===== src/rtl/keypad_pkg.sv =====
// Shared types and tables for the 4x4 keypad scanner.
package keypad_pkg;

    typedef enum logic [1:0] {
        SCAN     = 2'd0,
        DEBOUNCE = 2'd1,
        HELD     = 2'd2
    } state_t;

    // Active-low one-hot column drive, indexed by column number (col[3] = column 0)
    localparam logic [3:0] COL_DRIVE [0:3] = '{4'b0111, 4'b1011, 4'b1101, 4'b1110};

    // Key code {row_idx, col_idx} to the hex legend printed on the keypad
    localparam logic [3:0] KEY_LEGEND [0:15] = '{
        4'h1, 4'h2, 4'h3, 4'hA,
        4'h4, 4'h5, 4'h6, 4'hB,
        4'h7, 4'h8, 4'h9, 4'hC,
        4'h0, 4'hF, 4'hE, 4'hD
    };

    // Returns {valid, idx}: valid only when exactly one row is pulled low (row[3] = row 0)
    function automatic logic [2:0] onehot_low_idx(input logic [3:0] row);
        logic [3:0] low;
        low = ~row;
        case (low)
            4'b1000: return {1'b1, 2'd0};
            4'b0100: return {1'b1, 2'd1};
            4'b0010: return {1'b1, 2'd2};
            4'b0001: return {1'b1, 2'd3};
            default: return 3'b000;
        endcase
    endfunction

endpackage


===== src/rtl/keypad_scanner_scan_timer.sv =====
// Free-running column dwell counter; o_tick marks the last cycle of each dwell.
module scan_timer #(
    parameter int SCAN_DIV = 50_000
) (
    input  logic i_clk,
    input  logic i_reset,
    output logic o_tick
);
    localparam int CW = $clog2(SCAN_DIV);

    logic [CW-1:0] r_cnt;

    assign o_tick = (r_cnt == CW'(SCAN_DIV - 1));

    // Count 0..SCAN_DIV-1 and wrap
    always_ff @(posedge i_clk) begin
        if (i_reset)
            r_cnt <= '0;
        else if (o_tick)
            r_cnt <= '0;
        else
            r_cnt <= r_cnt + 1'b1;
    end

endmodule


===== src/rtl/keypad_scanner.sv =====
// 4x4 keypad matrix scanner with per-press debounce and a valid/ready key output.
// Optional auto-repeat while a key is held is enabled by defining KEYPAD_REPEAT_EN.
module keypad_scanner
    import keypad_pkg::*;
#(
    parameter int SCAN_DIV       = 50_000,
    parameter int DEBOUNCE_SCANS = 4,
    parameter int REPEAT_DELAY   = 40,
    parameter int REPEAT_RATE    = 10
) (
    input  logic       clk,
    input  logic       reset,
    input  logic [3:0] row,
    output logic [3:0] col,
    output logic       key_valid,
    output logic [3:0] key_code,
    input  logic       key_ready,
    output logic       key_overrun
);
    localparam int CNT_W = $clog2(DEBOUNCE_SCANS + 1);

    logic [3:0]       r_row_p0, r_row_p1;
    state_t           r_state, w_state_nxt;
    logic [1:0]       r_col_idx, r_row_idx;
    logic [3:0]       r_row_pat;
    logic [CNT_W-1:0] r_match_cnt, r_release_cnt;
    logic [CNT_W-1:0] w_match_inc, w_release_inc;
    logic             w_tick, w_one_low, w_row_match, w_row_idle;
    logic             w_match_done, w_release_done;
    logic [2:0]       w_low;
    logic             w_col_adv, w_latch, w_press, w_repeat, w_confirm;
    logic             r_key_valid, r_key_overrun;
    logic [3:0]       r_key_code;

    scan_timer #(.SCAN_DIV(SCAN_DIV)) u_timer (
        .i_clk   (clk),
        .i_reset (reset),
        .o_tick  (w_tick)
    );

    assign w_low          = onehot_low_idx(r_row_p1);
    assign w_one_low      = w_low[2];
    assign w_row_match    = (r_row_p1 == r_row_pat);
    assign w_row_idle     = (r_row_p1 == 4'hF);
    assign w_match_inc    = r_match_cnt + 1'b1;
    assign w_release_inc  = r_release_cnt + 1'b1;
    assign w_match_done   = (w_match_inc == CNT_W'(DEBOUNCE_SCANS));
    assign w_release_done = (w_release_inc == CNT_W'(DEBOUNCE_SCANS));
    assign w_confirm      = w_press | w_repeat;

`ifdef KEYPAD_REPEAT_EN
    localparam int RPT_MAX = (REPEAT_DELAY > REPEAT_RATE) ? REPEAT_DELAY : REPEAT_RATE;
    localparam int RPT_W   = $clog2(RPT_MAX + 1);

    logic [RPT_W-1:0] r_rep_cnt, w_rep_inc;
    logic             r_rep_first, w_rep_due;

    assign w_rep_inc = r_rep_cnt + 1'b1;
    assign w_rep_due = (w_rep_inc == (r_rep_first ? RPT_W'(REPEAT_DELAY) : RPT_W'(REPEAT_RATE)));

    // Dwell count while held: first repeat after REPEAT_DELAY, then every REPEAT_RATE
    always_ff @(posedge clk) begin
        if (reset) begin
            r_rep_cnt   <= '0;
            r_rep_first <= 1'b1;
        end else if (w_press || (r_state == HELD && w_tick && w_row_idle)) begin
            r_rep_cnt   <= '0;
            r_rep_first <= 1'b1;
        end else if (r_state == HELD && w_tick) begin
            if (w_rep_due) begin
                r_rep_cnt   <= '0;
                r_rep_first <= 1'b0;
            end else begin
                r_rep_cnt <= w_rep_inc;
            end
        end
    end
`else
    logic w_unused_rpt;
    assign w_unused_rpt = ^{REPEAT_DELAY, REPEAT_RATE};
`endif

    // Two-stage synchroniser for the asynchronous row inputs
    always_ff @(posedge clk) begin
        if (reset) begin
            r_row_p0 <= 4'hF;
            r_row_p1 <= 4'hF;
        end else begin
            r_row_p0 <= row;
            r_row_p1 <= r_row_p0;
        end
    end

    // FSM state register
    always_ff @(posedge clk) begin
        if (reset)
            r_state <= SCAN;
        else
            r_state <= w_state_nxt;
    end

    // FSM next-state logic, evaluated only at dwell ticks
    always_comb begin
        w_state_nxt = r_state;
        case (r_state)
            SCAN:     if (w_tick && w_one_low) w_state_nxt = DEBOUNCE;
            DEBOUNCE: if (w_tick) begin
                          if (!w_row_match)      w_state_nxt = SCAN;
                          else if (w_match_done) w_state_nxt = HELD;
                      end
            HELD:     if (w_tick && w_row_idle && w_release_done) w_state_nxt = SCAN;
            default:  w_state_nxt = SCAN;
        endcase
    end

    // FSM outputs: column drive and per-tick actions
    always_comb begin
        col       = COL_DRIVE[r_col_idx];
        w_col_adv = 1'b0;
        w_latch   = 1'b0;
        w_press   = 1'b0;
        w_repeat  = 1'b0;
        case (r_state)
            SCAN: if (w_tick) begin
                      if (w_one_low) w_latch   = 1'b1;
                      else           w_col_adv = 1'b1;
                  end
            DEBOUNCE: if (w_tick) begin
                      if (!w_row_match)      w_col_adv = 1'b1;
                      else if (w_match_done) w_press   = 1'b1;
                  end
            HELD: begin
                      if (w_tick && w_row_idle && w_release_done) w_col_adv = 1'b1;
`ifdef KEYPAD_REPEAT_EN
                      if (w_tick && !w_row_idle && w_rep_due) w_repeat = 1'b1;
`endif
                  end
            default: ;
        endcase
    end

    // Column index and debounce counters
    always_ff @(posedge clk) begin
        if (reset) begin
            r_col_idx     <= 2'd0;
            r_match_cnt   <= '0;
            r_release_cnt <= '0;
        end else begin
            if (w_col_adv)
                r_col_idx <= r_col_idx + 1'b1;
            if (w_latch)
                r_match_cnt <= '0;
            else if (r_state == DEBOUNCE && w_tick && w_row_match)
                r_match_cnt <= w_match_inc;
            if (w_press)
                r_release_cnt <= '0;
            else if (r_state == HELD && w_tick)
                r_release_cnt <= w_row_idle ? w_release_inc : '0;
        end
    end

    // Capture of the candidate key when a single row is first seen low
    always_ff @(posedge clk) begin
        if (w_latch) begin
            r_row_idx <= w_low[1:0];
            r_row_pat <= r_row_p1;
        end
    end

    // Output handshake: load on confirm when free, otherwise flag the dropped key
    always_ff @(posedge clk) begin
        if (reset) begin
            r_key_valid   <= 1'b0;
            r_key_code    <= 4'h0;
            r_key_overrun <= 1'b0;
        end else begin
            r_key_overrun <= 1'b0;
            if (w_confirm && (!r_key_valid || key_ready)) begin
                r_key_valid <= 1'b1;
                r_key_code  <= {r_row_idx, r_col_idx};
            end else begin
                if (w_confirm)
                    r_key_overrun <= 1'b1;
                if (r_key_valid && key_ready)
                    r_key_valid <= 1'b0;
            end
        end
    end

    assign key_valid   = r_key_valid;
    assign key_code    = r_key_code;
    assign key_overrun = r_key_overrun;

endmodule


===== config.mk =====
export PLATFORM = asap7
export DESIGN_NAME = keypad_scanner
export DESIGN_NICKNAME = d
export VERILOG_FILES = /design/src/rtl/keypad_pkg.sv /design/src/rtl/keypad_scanner_scan_timer.sv /design/src/rtl/keypad_scanner.sv
export SDC_FILE = /design/constraint.sdc
export NUM_CORES = 1
export LEC_CHECK = 0
export BUFFER_PORTS_ARGS = -buffer_cell BUFx2_ASAP7_75t_R
export CAP_MARGIN = 20
export CORE_ASPECT_RATIO = 1.25
export CORE_MARGIN = 1.2
export CORE_UTILIZATION = 40
export CORNER = WC
export DETAILED_ROUTE_END_ITERATION = 12
export PLACE_DENSITY = 0.62
export SYNTH_ARGS = -nofsm -noshare
export SYNTH_HDL_FRONTEND = slang
export SYNTH_SLANG_ARGS = --single-unit

===== constraint.sdc =====
# times in ps, capacitances in fF
create_clock -name clk -period 500 [get_ports clk]
set_input_delay 100 -clock clk [delete_from_list [all_inputs] [get_ports clk]]
set_output_delay 100 -clock clk [all_outputs]
set_load 5 [all_outputs]

# Word level (Yosys, flattened, before mapping)

Cells that the tools add are included.

Muxes and demuxes: 27
Bitwise gates (word level): 2
$lt $le $gt $ge: 1
Reductions and logical operators: 17
$add $sub $neg: 4
Eq/ne operators: 15

Operators with widths:

| operator                                             | number |
|---|---|
| adder 16 x 1 -> 16 bit (second input constant)       | 1 |
| equality test 16 bit (second input constant)         | 1 |
| 2-to-1 mux 1 bit                                     | 15 |
| case mux 3 bit (4 select lines)                      | 1 |
| 2-to-1 mux 2 bit                                     | 5 |
| binary-select mux 4 bit (select 2 bit)               | 1 |
| equality test 4 bit (second input constant)          | 2 |
| logical AND 1 bit                                    | 8 |
| 2-to-1 mux 4 bit                                     | 2 |
| OR reduction 2 bit                                   | 4 |
| adder 3 x 1 -> 3 bit (second input constant)         | 2 |
| equality test 3 bit (second input constant)          | 2 |
| != test 2 bit (second input constant)                | 3 |
| case mux 2 bit (3 select lines)                      | 1 |
| equality test 4 x 1 -> 1 bit (second input constant) | 1 |
| equality test 4 x 2 -> 1 bit (second input constant) | 1 |
| equality test 4 x 3 -> 1 bit (second input constant) | 1 |
| equality test 4 bit                                  | 1 |
| NOT 4 bit                                            | 1 |
| AND reduction 4 bit                                  | 1 |
| >= comparator 3 bit (second input constant)          | 1 |
| 2-to-1 mux 3 bit                                     | 1 |
| != test 3 bit (second input constant)                | 1 |
| NOT 2 -> 3 bit                                       | 1 |
| 8 further kinds                                      | 8 |

Register bits: 46
Output and inout port bits: 10
Word-level logic and storage cells: 78
Input bits: 7

# Logic depth before layout (Yosys ltp)

Gate-level depths: netlist of the first run.

Depth in word-level cells: 8
Mapped depth: 9
Depth with buffers taken out: 6

# Modules after synthesis

From an unflattened synthesis of the first run, not the netlist that was laid out.

Cell total of the unflattened synthesis: 262
Area total of the unflattened synthesis: 34.205 um2

By module, submodules not included:

| module         | sequential area each (um2) | times used | area an instance (um2) | cells each |
|---|---|---|---|---|
| keypad_scanner | 8.748                      | 1          | 22.949                 | 182 |
| scan_timer     | 4.666                      | 1          | 11.256                 | 80 |

# Worst setup path before layout of the first run

Ideal clock, no wire load.

Kind: reg2reg
Start point: register u_timer.r_cnt[0]
End point: register u_timer.r_cnt[15]
Period minus slack after synthesis: 519.8 ps
Data arrival time: 491.6 ps
Data required time: 471.8 ps
Path buffers: 0
Stages on the path, launching flop included: 7
Library setup time: 28.2 ps
Setup slack: -19.8 ps
Path through: DFFHQNx1 > OR4x1 > OR5x1 > OR5x1 > OR4x1 > XNOR2x1 > AND2x2

Cells in the longest elaborated chain, start to end: 2
Elaborated cells between the ends (all ways): 3
Classes of those cells: add/sub (1); eq/ne (1); reduce/logical (1)

RTL lines:

| element                                                        | line                            | text |
|---|---|---|
| start, declared                                                | keypad_scanner_scan_timer.sv:11 | `logic [CW-1:0] r_cnt;` |
| start signal, assigned                                         | keypad_scanner_scan_timer.sv:22 | `r_cnt <= r_cnt + 1'b1;` |
| branches (longest 2 deep; another with adder 16 x 1 -> 16 bit) | --                              |  |

Parallel ways; which one is timed is not known.
A chain may end at the register's enable or synchronous reset.

# Final worst setup path of the first run

Start point: register u_timer.r_cnt[3]
End point: register u_timer.r_cnt[15]

Same word-level chain as after synthesis.

==> flow_metrics.py, run 1 <==
metrics = {
    "run_status": {
        "status": "finished clean",
    },
    "critical_path": {
        "r2r_end": "u_timer.r_cnt[15]",
        "path_max_fanout": 5,
        "end_kind": "flop",
        "cp_data_arrival_time_ps": 535,
        "reg2reg_from": "u_timer.r_cnt[3]",
        "r2r_cells": 6,
        "required_ps": 564,
        "critPathLaunchType": "flop",
        "path_class": "reg -> reg",
        "r2r_slack_ps": 29,
    },
    "sta": {
        "hold_violations": 0,
        "period_needed_ps": 470.9,
        "relSlewSlack_pct": 41.31,
        "worst_pin_slew_ps": 187.8,
        "drv_slew": 0,
        "clock_skew_ps": 8.539,
        "max_freq_ghz": 2.123,
        "rsz0062_at_grt": "false",
        "min_period_over_period_pct": 94.19,
        "setup_viol": 0,
    },
    "min_path": {
        "min_path_cells": 2,
        "whs_endpoint": "r_state[0]",
        "hp-class": "in -> reg",
        "hold_path.startpoint": "reset",
    },
    "finish": {
        "final_util_pct": 46.88,
        "final_nets": 262,
        "area.growth.synth_to_final_pct": 11.33,
        "drive_gt1_share_pct": 33.98,
        "instances_no_fill": 326,
        "antenna-diode-count": 0,
        "fillers": 398,
    },
    "synth": {
        "netlist_instances": 237,
        "synth_warnings": 1,
        "ys_seq_elements": 46,
        "synth_common_cells": "DFFHQNx1, NAND2x1, AND3x1",
        "synth.distinct_cells": 26,
        "synth.largest_area_cell": "DFFHQNx1",
        "yosysMostFrequentCell": "DFFHQNx1",
        "synth_top_area_share_pct": 43.05,
        "syn_avg_cell_area_um2": 0.1315,
        "syn_area_um2": 31.16,
        "syn_nets": 244,
        "ys_dominant_reg_cell": "DFFHQNx1",
        "yosys-top-cells-area": "DFFHQNx1, NAND2x1, AND3x1",
        "seq_area_frac_synth_pct": 43.05,
        "ys_async_sr_fraction_pct": 0,
    },
    "pwr": {
        "leakagePower_uw": 0.4364,
        "power.density_mw_per_mm2": 3918,
        "ir_drop_uv": 913.4,
    },
    "floorplanning": {
        "row_count": 35,
        "coreArea_um2": 73.99,
        "die_h_um": 12.27,
        "die_w_um": 10.29,
        "dieArea_um2": 126.3,
        "io_pins": 17,
        "initial_core_util_pct": 42.11,
    },
    "route": {
        "vias": 1804,
        "drtIter0Drc": 39,
        "drtAntennaViolNets": 0,
        "vias_per_cell": 5.534,
        "post_drt_wl_per_cell_um": 1.304,
        "drt-pass1-iter-count": 3,
        "routed_wl_um": 425,
        "drc": 0,
    },
    "clocking": {
        "clockRootBuffer": "BUFx2",
        "cts_setup_buffers": 0,
        "clock_latency_ps": 84,
        "cts_tree": "done",
        "htreeDepth": 2,
        "cts_buffer_depth": 2,
        "cts_made_buffers": 5,
        "cts.reportedPaths.clkPinSlew_ps": 67,
        "cts_sinks": 46,
    },
    "grt": {
        "grt_pass1_wl_um": 748,
        "grt_overflow": 0,
        "gr-usage-all-layers_pct": 4.381,
        "grt_max_degree": 17,
        "grt_pass1_vias": 1815,
    },
    "placed_design": {
        "hpwl_um": 329,
        "port_buffers": 16,
        "place_congestion": 0.5232,
        "dp.cells": 318,
    },
    "flow_run": {
        "maxCapViolCount": 0,
    },
}
[cell families (layout without fill, tap and decap cells)]
| group | Yosys count | after routing | synth area share, % |
|---|---|---|---|
| buffers and inverters | 35 | 54 | 6.130 |
| and+or+nand+nor | 114 | 114 | 33.36 |
| DFF | 46 | 46 | 43.05 |
| xor gates and xnor gates | 11 | 11 | 5.709 |
| AOI/OAI and AO/OA | 31 | 31 | 11.75 |
[timing repair]
action,CTS,global route
hold buffers,0,0
gates resized for setup,0,0
setup endpoints to repair,0,1
[how the worst max path moves through the flow]
stage | start | endpoint | slack, ps | cells after the start
finish | u_timer.r_cnt[3] | u_timer.r_cnt[15] | 29 | 6
global route | u_timer.r_cnt[0] | u_timer.r_cnt[15] | 10 | 6
CTS | u_timer.r_cnt[3] | u_timer.r_cnt[15] | 15 | 6
detailed placement | u_timer.r_cnt[3] | u_timer.r_cnt[15] | 27 | 6
global placement | u_timer.r_cnt[0] | u_timer.r_cnt[15] | 33 | 6
floorplan | u_timer.r_cnt[0] | u_timer.r_cnt[15] | -11 | 6
[state kept, by name, indices dropped and copies added, names as in the netlist, 3 cells and up]
signal / count
r_row_pat: 4
r_row_p0: 4
key_code: 4
r_row_p1: 4
u_timer.r_cnt: 16
r_release_cnt: 3
r_match_cnt: 3
[per-layer routing]
layer	wire [µm]	up-vias	track usage, %
M1	-	818	-
M2	185	935	9.373
M3	211	40	8.887
M4	17	11	1.466
M5	11	0	1.575
M6	0	0	0
M7	0	-	0
[worst max-delay path, stage by stage (launching register included)]
cell and delay, ps:
DFFHQNx1 98, OR4x1 71, OR5x1 70, OR5x1 85, OR4x1 75, XNOR2x1 21
AND2x2 31
[placed cells by master (no fill, tap or decap), drive strengths merged]
cell type and instances:
DFFHQN 46, BUF 29, NAND2 28, AND3 25
INV 25, AND2 14, OR2 13, NOR2 10
XNOR2 10, OA21 9, OR3 7, AND4 6
OA211 6, OR4 5, AOI21 5, AO21 4
OAI21 3, OR5 3, NAND3 2, AO211 1
AND5 1, XOR2 1, OAI22 1, OA22 1
AO31 1
[stage by stage]
| step | total power [µW] | hold WS [ps] | worst slack (ps) | setup TNS, ps | instance area, µm² |
|---|---|---|---|---|---|
| floorplan | 98.58 | 67.36 | -10.53 | -10.78 | 31.16 |
| global placement | 100.1 | 67.43 | 33.34 | 0 | 34.07 |
| detailed placement | 100.2 | 67.74 | 26.89 | 0 | 34.07 |
| CTS | 137.4 | 34.46 | 14.51 | 0 | 34.69 |
| global route | 140.6 | 28.58 | 10.11 | 0 | 34.69 |
| finish | 135.9 | 37.30 | 29.07 | 0 | 34.69 |
[cell type report]
| type | instances | area, µm² | area share, % |
|---|---|---|---|
| multi-input combinational | 156 | 15.83 | 45.65 |
| sequential | 46 | 13.41 | 38.67 |
| tap | 70 | 2.041 | 5.885 |
| timing repair buffer | 24 | 1.823 | 5.254 |
| inverter | 22 | 0.9623 | 2.774 |
| clock buffer | 5 | 0.3645 | 1.051 |
| clock inverter | 3 | 0.2479 | 0.7146 |
[where the power goes]
group	leakage (µW)	total (µW)	switching, µW	internal, µW
logic	0.300	9.29	4.43	4.56
clock network	0.00860	39.4	28.6	10.7
registers	0.128	87.3	0.906	86.2
Power figures use the tool's default switching activity.
==> inputs of run 2 (changes only) <==
--- a/config.mk
+++ b/config.mk
@@ -5,14 +5,14 @@
 export SDC_FILE = /design/constraint.sdc
 export NUM_CORES = 1
 export LEC_CHECK = 0
-export BUFFER_PORTS_ARGS = -buffer_cell BUFx2_ASAP7_75t_R
 export CAP_MARGIN = 20
-export CORE_ASPECT_RATIO = 1.25
+export CORE_ASPECT_RATIO = 0.9
 export CORE_MARGIN = 1.2
 export CORE_UTILIZATION = 40
 export CORNER = WC
 export DETAILED_ROUTE_END_ITERATION = 12
-export PLACE_DENSITY = 0.62
+export DONT_BUFFER_PORTS = 1
+export PLACE_DENSITY = 0.6
 export SYNTH_ARGS = -nofsm -noshare
 export SYNTH_HDL_FRONTEND = slang
 export SYNTH_SLANG_ARGS = --single-unit
==> run 2 against run 1 <==
  * Sequential share of layout area rose by 1.5 points
  * Global-route usage grew 0.14 points
  * Cell count is 7.4% lower
  * Setup slack got worse by 1.7 ps
  * Clock skew up 0.43 ps
  * Sequential cell count unchanged
  * Non-clock buffer count decreased by 14
  * Critical path depth stayed put
  * First-iteration DRC count decreased by 28%
  * Die area is 0.14% lower
  * Critical path type unchanged
==> flow_metrics.py, run 2 (synthesized netlist as in run 1, its figures left out) <==
metrics = {
    "sta": {
        "holdWs_ps": 13.99,
        "setup_viol": 0,
        "min_period_over_period_pct": 94.53,
        "drv_slew": 0,
        "period_needed_ps": 472.6,
        "max_freq_ghz": 2.116,
        "hold_violations": 0,
        "rsz0062_at_grt": "false",
        "clock_skew_ps": 8.973,
        "worst_pin_slew_ps": 192.3,
        "relSlewSlack_pct": 39.91,
    },
    "clocking": {
        "cts_buffer_depth": 2,
        "clockRootBuffer": "BUFx2",
        "clock_latency_ps": 85,
        "cts_made_buffers": 5,
        "cts_tree": "done",
        "cts.reportedPaths.clkPinSlew_ps": 64,
        "htreeDepth": 2,
        "cts_sinks": 46,
        "cts_resized": 0,
    },
    "route": {
        "vias_per_cell": 6.142,
        "wl_m3_um": 191,
        "dr_wl_m4_um": 29,
        "m2_length_um": 208,
        "drtAntennaViolNets": 0,
        "post_drt_wl_per_cell_um": 1.457,
        "vias": 1855,
        "drc": 0,
        "drtIter0Drc": 28,
        "drt-pass1-iter-count": 3,
        "top_layer_used": "M5",
        "routed_wl_um": 440,
    },
    "floorplanning": {
        "io_pins": 17,
        "initial_core_util_pct": 41.66,
        "coreArea_um2": 74.80,
        "dieArea_um2": 126.1,
        "row_count": 30,
        "die_w_um": 11.70,
        "die_h_um": 10.77,
    },
    "finish": {
        "area.growth.synth_to_final_pct": 7.161,
        "largest_register": "u_timer.r_cnt",
        "final_cell_mix": "DFFHQNx1, NAND2x1, AND3x1, INVx1",
        "antenna-diode-count": 0,
        "regArea_um2": 13.41,
        "fillers": 383,
        "largest_register_ffs": 16,
        "layout_commonest_cell": "DFFHQNx1",
        "multi_input_area_um2": 15.83,
        "drive_gt1_share_pct": 30.17,
        "final_nets": 248,
    },
    "grt": {
        "grt_max_degree": 17,
        "gr-usage-all-layers_pct": 4.524,
        "grt_pass1_wl_um": 742,
        "grt_pass1_vias": 1698,
        "grt_overflow": 0,
    },
    "placed_design": {
        "place_congestion": 0.5543,
        "port_buffers": 0,
        "hpwl_um": 327.8,
    },
    "critical_path": {
        "cp_top_family": "simple AND/OR/NAND/NOR gates",
        "crit_slowest_cell": "DFFHQNx1",
        "path_max_fanout": 5,
        "path_cells": "OR4x1 > OR5x1 > OR5x1 > OR4x1 > XNOR2x1 > AND2x2",
        "path_class": "reg -> reg",
        "worst-path-buf-inv": 0,
        "end_kind": "flop",
        "required_ps": 564,
        "slowest_delay_ps": 92,
        "critPathLaunchType": "flop",
        "cp_data_arrival_time_ps": 537,
    },
    "min_path": {
        "hp-class": "in -> reg",
    },
    "pwr": {
        "power.density_mw_per_mm2": 4061,
        "power.total_uw": 135.6,
        "leakagePower_uw": 0.4124,
        "ir_drop_uv": 987.4,
    },
    "run_status": {
        "status": "finished clean",
    },
    "flow_run": {
        "maxCapViolCount": 0,
    },
}
[run 2: what timing repair did]
item / 4_1_cts / 5_1_grt
setup buffers: 0 / 1
hold buffers: 1 / 0
endpoints found under the hold margin: 1 / 0
endpoints found under the setup margin: 0 / 1
[run 2: metal layers]
| layer | track usage [%] | vias to the layer above |
|---|---|---|
| M5 | 1.453 | 0 |
| M3 | 7.933 | 67 |
| M2 | 11.01 | 984 |
| M7 | 0 | - |
| M4 | 1.720 | 14 |
| M1 | - | 790 |
| M6 | 0 | 0 |
[run 2: where the power goes]
group | internal, µW | switching (µW) | total (µW) | leakage [µW]
sequential | 86.2 | 0.907 | 87.2 | 0.128
clock | 12.3 | 27.4 | 39.8 | 0.00872
combinational | 4.20 | 4.11 | 8.58 | 0.276
total | 103 | 32.5 | 136 | 0.412
[run 2: final timing paths]
path	start	end	slack, ps	cells past startpoint
hold / removal	row[1]	r_row_p0[1]	14	1
setup / recovery	u_timer.r_cnt[2]	u_timer.r_cnt[15]	27	6
hold reg to reg	r_row_p0[1]	r_row_p1[1]	66	1
setup reg to reg	u_timer.r_cnt[2]	u_timer.r_cnt[15]	27	6
[run 2: metrics by stage]
step | instances | setup slack [ps] | util (%) | area [µm²] | setup TNS, ps
4_1_cts | 301 | 9.005 | 44.54 | 33.32 | 0
5_1_grt | 302 | 7.517 | 44.64 | 33.39 | 0
6_report | 302 | 27.37 | 44.64 | 33.39 | 0
3_5_place_dp | 292 | 22.64 | 43.61 | 32.62 | 0
2_1_floorplan | 237 | -10.53 | - | 31.16 | -10.78
3_3_place_gp | 292 | 29.40 | 43.61 | 32.62 | 0
[run 2: area by class of cell]
type | count | area share (%)
timing repair buffer | 10 | 2.402
tap | 60 | 5.240
sequential | 46 | 40.17
clock buffer | 6 | 1.441
clock inverter | 2 | 0.4367
inverter | 22 | 2.882
multi-input combinational | 156 | 47.42
==> inputs of run 3 (changes only) <==
--- a/config.mk
+++ b/config.mk
@@ -5,6 +5,7 @@
 export SDC_FILE = /design/constraint.sdc
 export NUM_CORES = 1
 export LEC_CHECK = 0
+export ABC_AREA = 1
 export CAP_MARGIN = 20
 export CORE_ASPECT_RATIO = 0.9
 export CORE_MARGIN = 1.2
==> run 3 against run 2 <==
  * Non-clock buffer count decreased by 7
  * Utilization decreased by 0.59 points
  * Synthesized cell count increased by 23%
  * Die area increased by 16%
  * Largest power group unchanged
==> flow_metrics.py, run 3 <==
metrics = {
    "clocking": {
        "cts_resized": 0,
        "cts_tree": "done",
        "clockRootBuffer": "BUFx2",
        "cts_setup_buffers": 0,
        "cts_sinks": 46,
        "clock_latency_ps": 84,
        "cts_made_buffers": 5,
        "htreeDepth": 2,
        "cts.reportedPaths.clkPinSlew_ps": 67,
        "cts_buffer_depth": 2,
    },
    "finish": {
        "largest_register_ffs": 16,
        "drive_gt1_share_pct": 20.47,
        "antenna-diode-count": 0,
        "largest_register": "u_timer.r_cnt",
        "final_cell_mix": "DFFHQNx1, NAND2x1, INVx1, NOR2x1, AND3x1",
        "layout_commonest_cell": "DFFHQNx1",
        "instances_no_fill": 364,
        "final_nets": 304,
        "final_util_pct": 44.04,
        "area.growth.synth_to_final_pct": 5.964,
    },
    "route": {
        "drtAntennaViolNets": 0,
        "drtIter0Drc": 19,
        "vias": 2143,
        "routed_wl_um": 541,
        "vias_per_cell": 5.887,
        "drc": 0,
        "post_drt_wl_per_cell_um": 1.486,
        "drt-pass1-iter-count": 3,
    },
    "synth": {
        "syn_area_um2": 37.40,
        "synth_top_area_share_pct": 35.87,
        "ys_async_sr_fraction_pct": 0,
        "syn_avg_cell_area_um2": 0.1281,
        "seq_area_frac_synth_pct": 35.87,
        "synth.largest_area_cell": "DFFHQNx1",
        "synth.distinct_cells": 29,
        "yosysMostFrequentCell": "DFFHQNx1",
        "yosys-top-cells-area": "DFFHQNx1, NAND2x1, NOR2x1",
        "netlist_instances": 292,
        "synth_common_cells": "DFFHQNx1, NAND2x1, INVx1",
        "ys_seq_elements": 46,
        "ys_dominant_reg_cell": "DFFHQNx1",
        "syn_nets": 299,
        "synth_warnings": 1,
    },
    "sta": {
        "setup_viol": 0,
        "worst_pin_slew_ps": 194.3,
        "period_needed_ps": 454.7,
        "holdWs_ps": 13.89,
        "drv_slew": 0,
        "hold_violations": 0,
        "clock_skew_ps": 10.08,
        "rsz0062_at_grt": "false",
        "max_freq_ghz": 2.199,
        "setup_tns_ps": 0,
        "relSlewSlack_pct": 39.27,
        "min_period_over_period_pct": 90.94,
    },
    "critical_path": {
        "required_ps": 561,
        "path_class": "reg -> reg",
        "end_kind": "flop",
        "critPathLaunchType": "flop",
        "path_max_fanout": 9,
        "cp_data_arrival_time_ps": 515,
    },
    "min_path": {
        "hp-class": "in -> reg",
    },
    "grt": {
        "grt_max_degree": 15,
        "grt_pass1_vias": 1971,
        "gr-usage-all-layers_pct": 4.808,
        "grt_pass1_wl_um": 925,
        "grt_overflow": 0,
    },
    "placed_design": {
        "hpwl_um": 425.9,
        "place_congestion": 0.5463,
        "port_buffers": 0,
        "dp.cells": 355,
    },
    "floorplanning": {
        "row_count": 33,
        "coreArea_um2": 89.97,
        "initial_core_util_pct": 41.57,
        "die_w_um": 12.59,
        "io_pins": 17,
        "die_h_um": 11.57,
        "dieArea_um2": 145.7,
    },
    "run_status": {
        "status": "finished clean",
    },
    "flow_run": {
        "maxCapViolCount": 0,
    },
    "pwr": {
        "ir_drop_uv": 1353,
        "power.density_mw_per_mm2": 3434,
        "leakagePower_uw": 0.4432,
    },
}
run 3: cell type report:
cell class | count | area (µm²)
inverters | 49 | 2.318
clock buffers | 6 | 0.4811
well taps | 66 | 1.925
clock inverters | 2 | 0.1458
flip-flops and latches | 46 | 13.41
repair buffers | 3 | 0.2187
fillers | 466 | 50.34
multi-input cells | 192 | 21.13
run 3: per-stage QoR:
step	setup slack [ps]	total power (µW)	instance area, µm²
2_1_floorplan	89.76	99.42	37.40
3_3_place_gp	57.23	99.36	38.93
3_5_place_dp	54.44	99.36	38.93
4_1_cts	42.26	137.5	39.63
5_1_grt	21.46	140.2	39.63
6_report	45.28	136.1	39.63
run 3: cell families after synthesis:
kind of cell,count (synthesis),share of synthesized area [%]
compound gates,43,12.55
xor+xnor,6,2.573
buf+inv,54,7.641
flops,46,35.87
simple gates,143,41.36
run 3: where the power goes:
part | internal (µW) | switching [µW] | total [µW]
sequential | 86.1 | 1.16 | 87.4
combinational | 3.46 | 5.02 | 8.79
clock | 12.3 | 27.6 | 39.9
run 3: what timing repair did:
| item | in CTS | in global routing |
|---|---|---|
| hold endpoints to repair | 8 | 0 |
| endpoints found under the setup margin | 0 | 0 |
| hold buffers | 1 | 0 |
run 3: layer usage:
layer	GRT usage (%)	routed length [µm]	up-vias	part of all wire, %
M7	0	0	-	0
M2	12.59	269	1144	50
M5	1.089	6	0	1.1
M4	1.872	44	7	8.1
M3	8.037	220	76	41
M6	0	0	0	0
M1	-	-	916	-
run 3: final timing paths:
path | slack, ps | startpoint | end | cells after the start
setup / recovery | 45 | u_timer.r_cnt[8] | r_match_cnt[2] | 10
setup reg to reg | 45 | u_timer.r_cnt[8] | r_match_cnt[2] | 10
hold reg to reg | 62 | r_row_p0[3] | r_row_p1[3] | 1
hold / removal | 14 | row[1] | r_row_p0[1] | 1
run 3: worst max-delay path, cell delays in order, from the launching register on:
cell      delay (ps)
DFFHQNx1         111
INVx1             24
NAND2x1           29
NOR2x1            34
NAND2x2           33
NOR3x2            39
NAND2x2           40
NOR2x2            48
INVx5             24
NAND2x2           21
AOI21x1           25
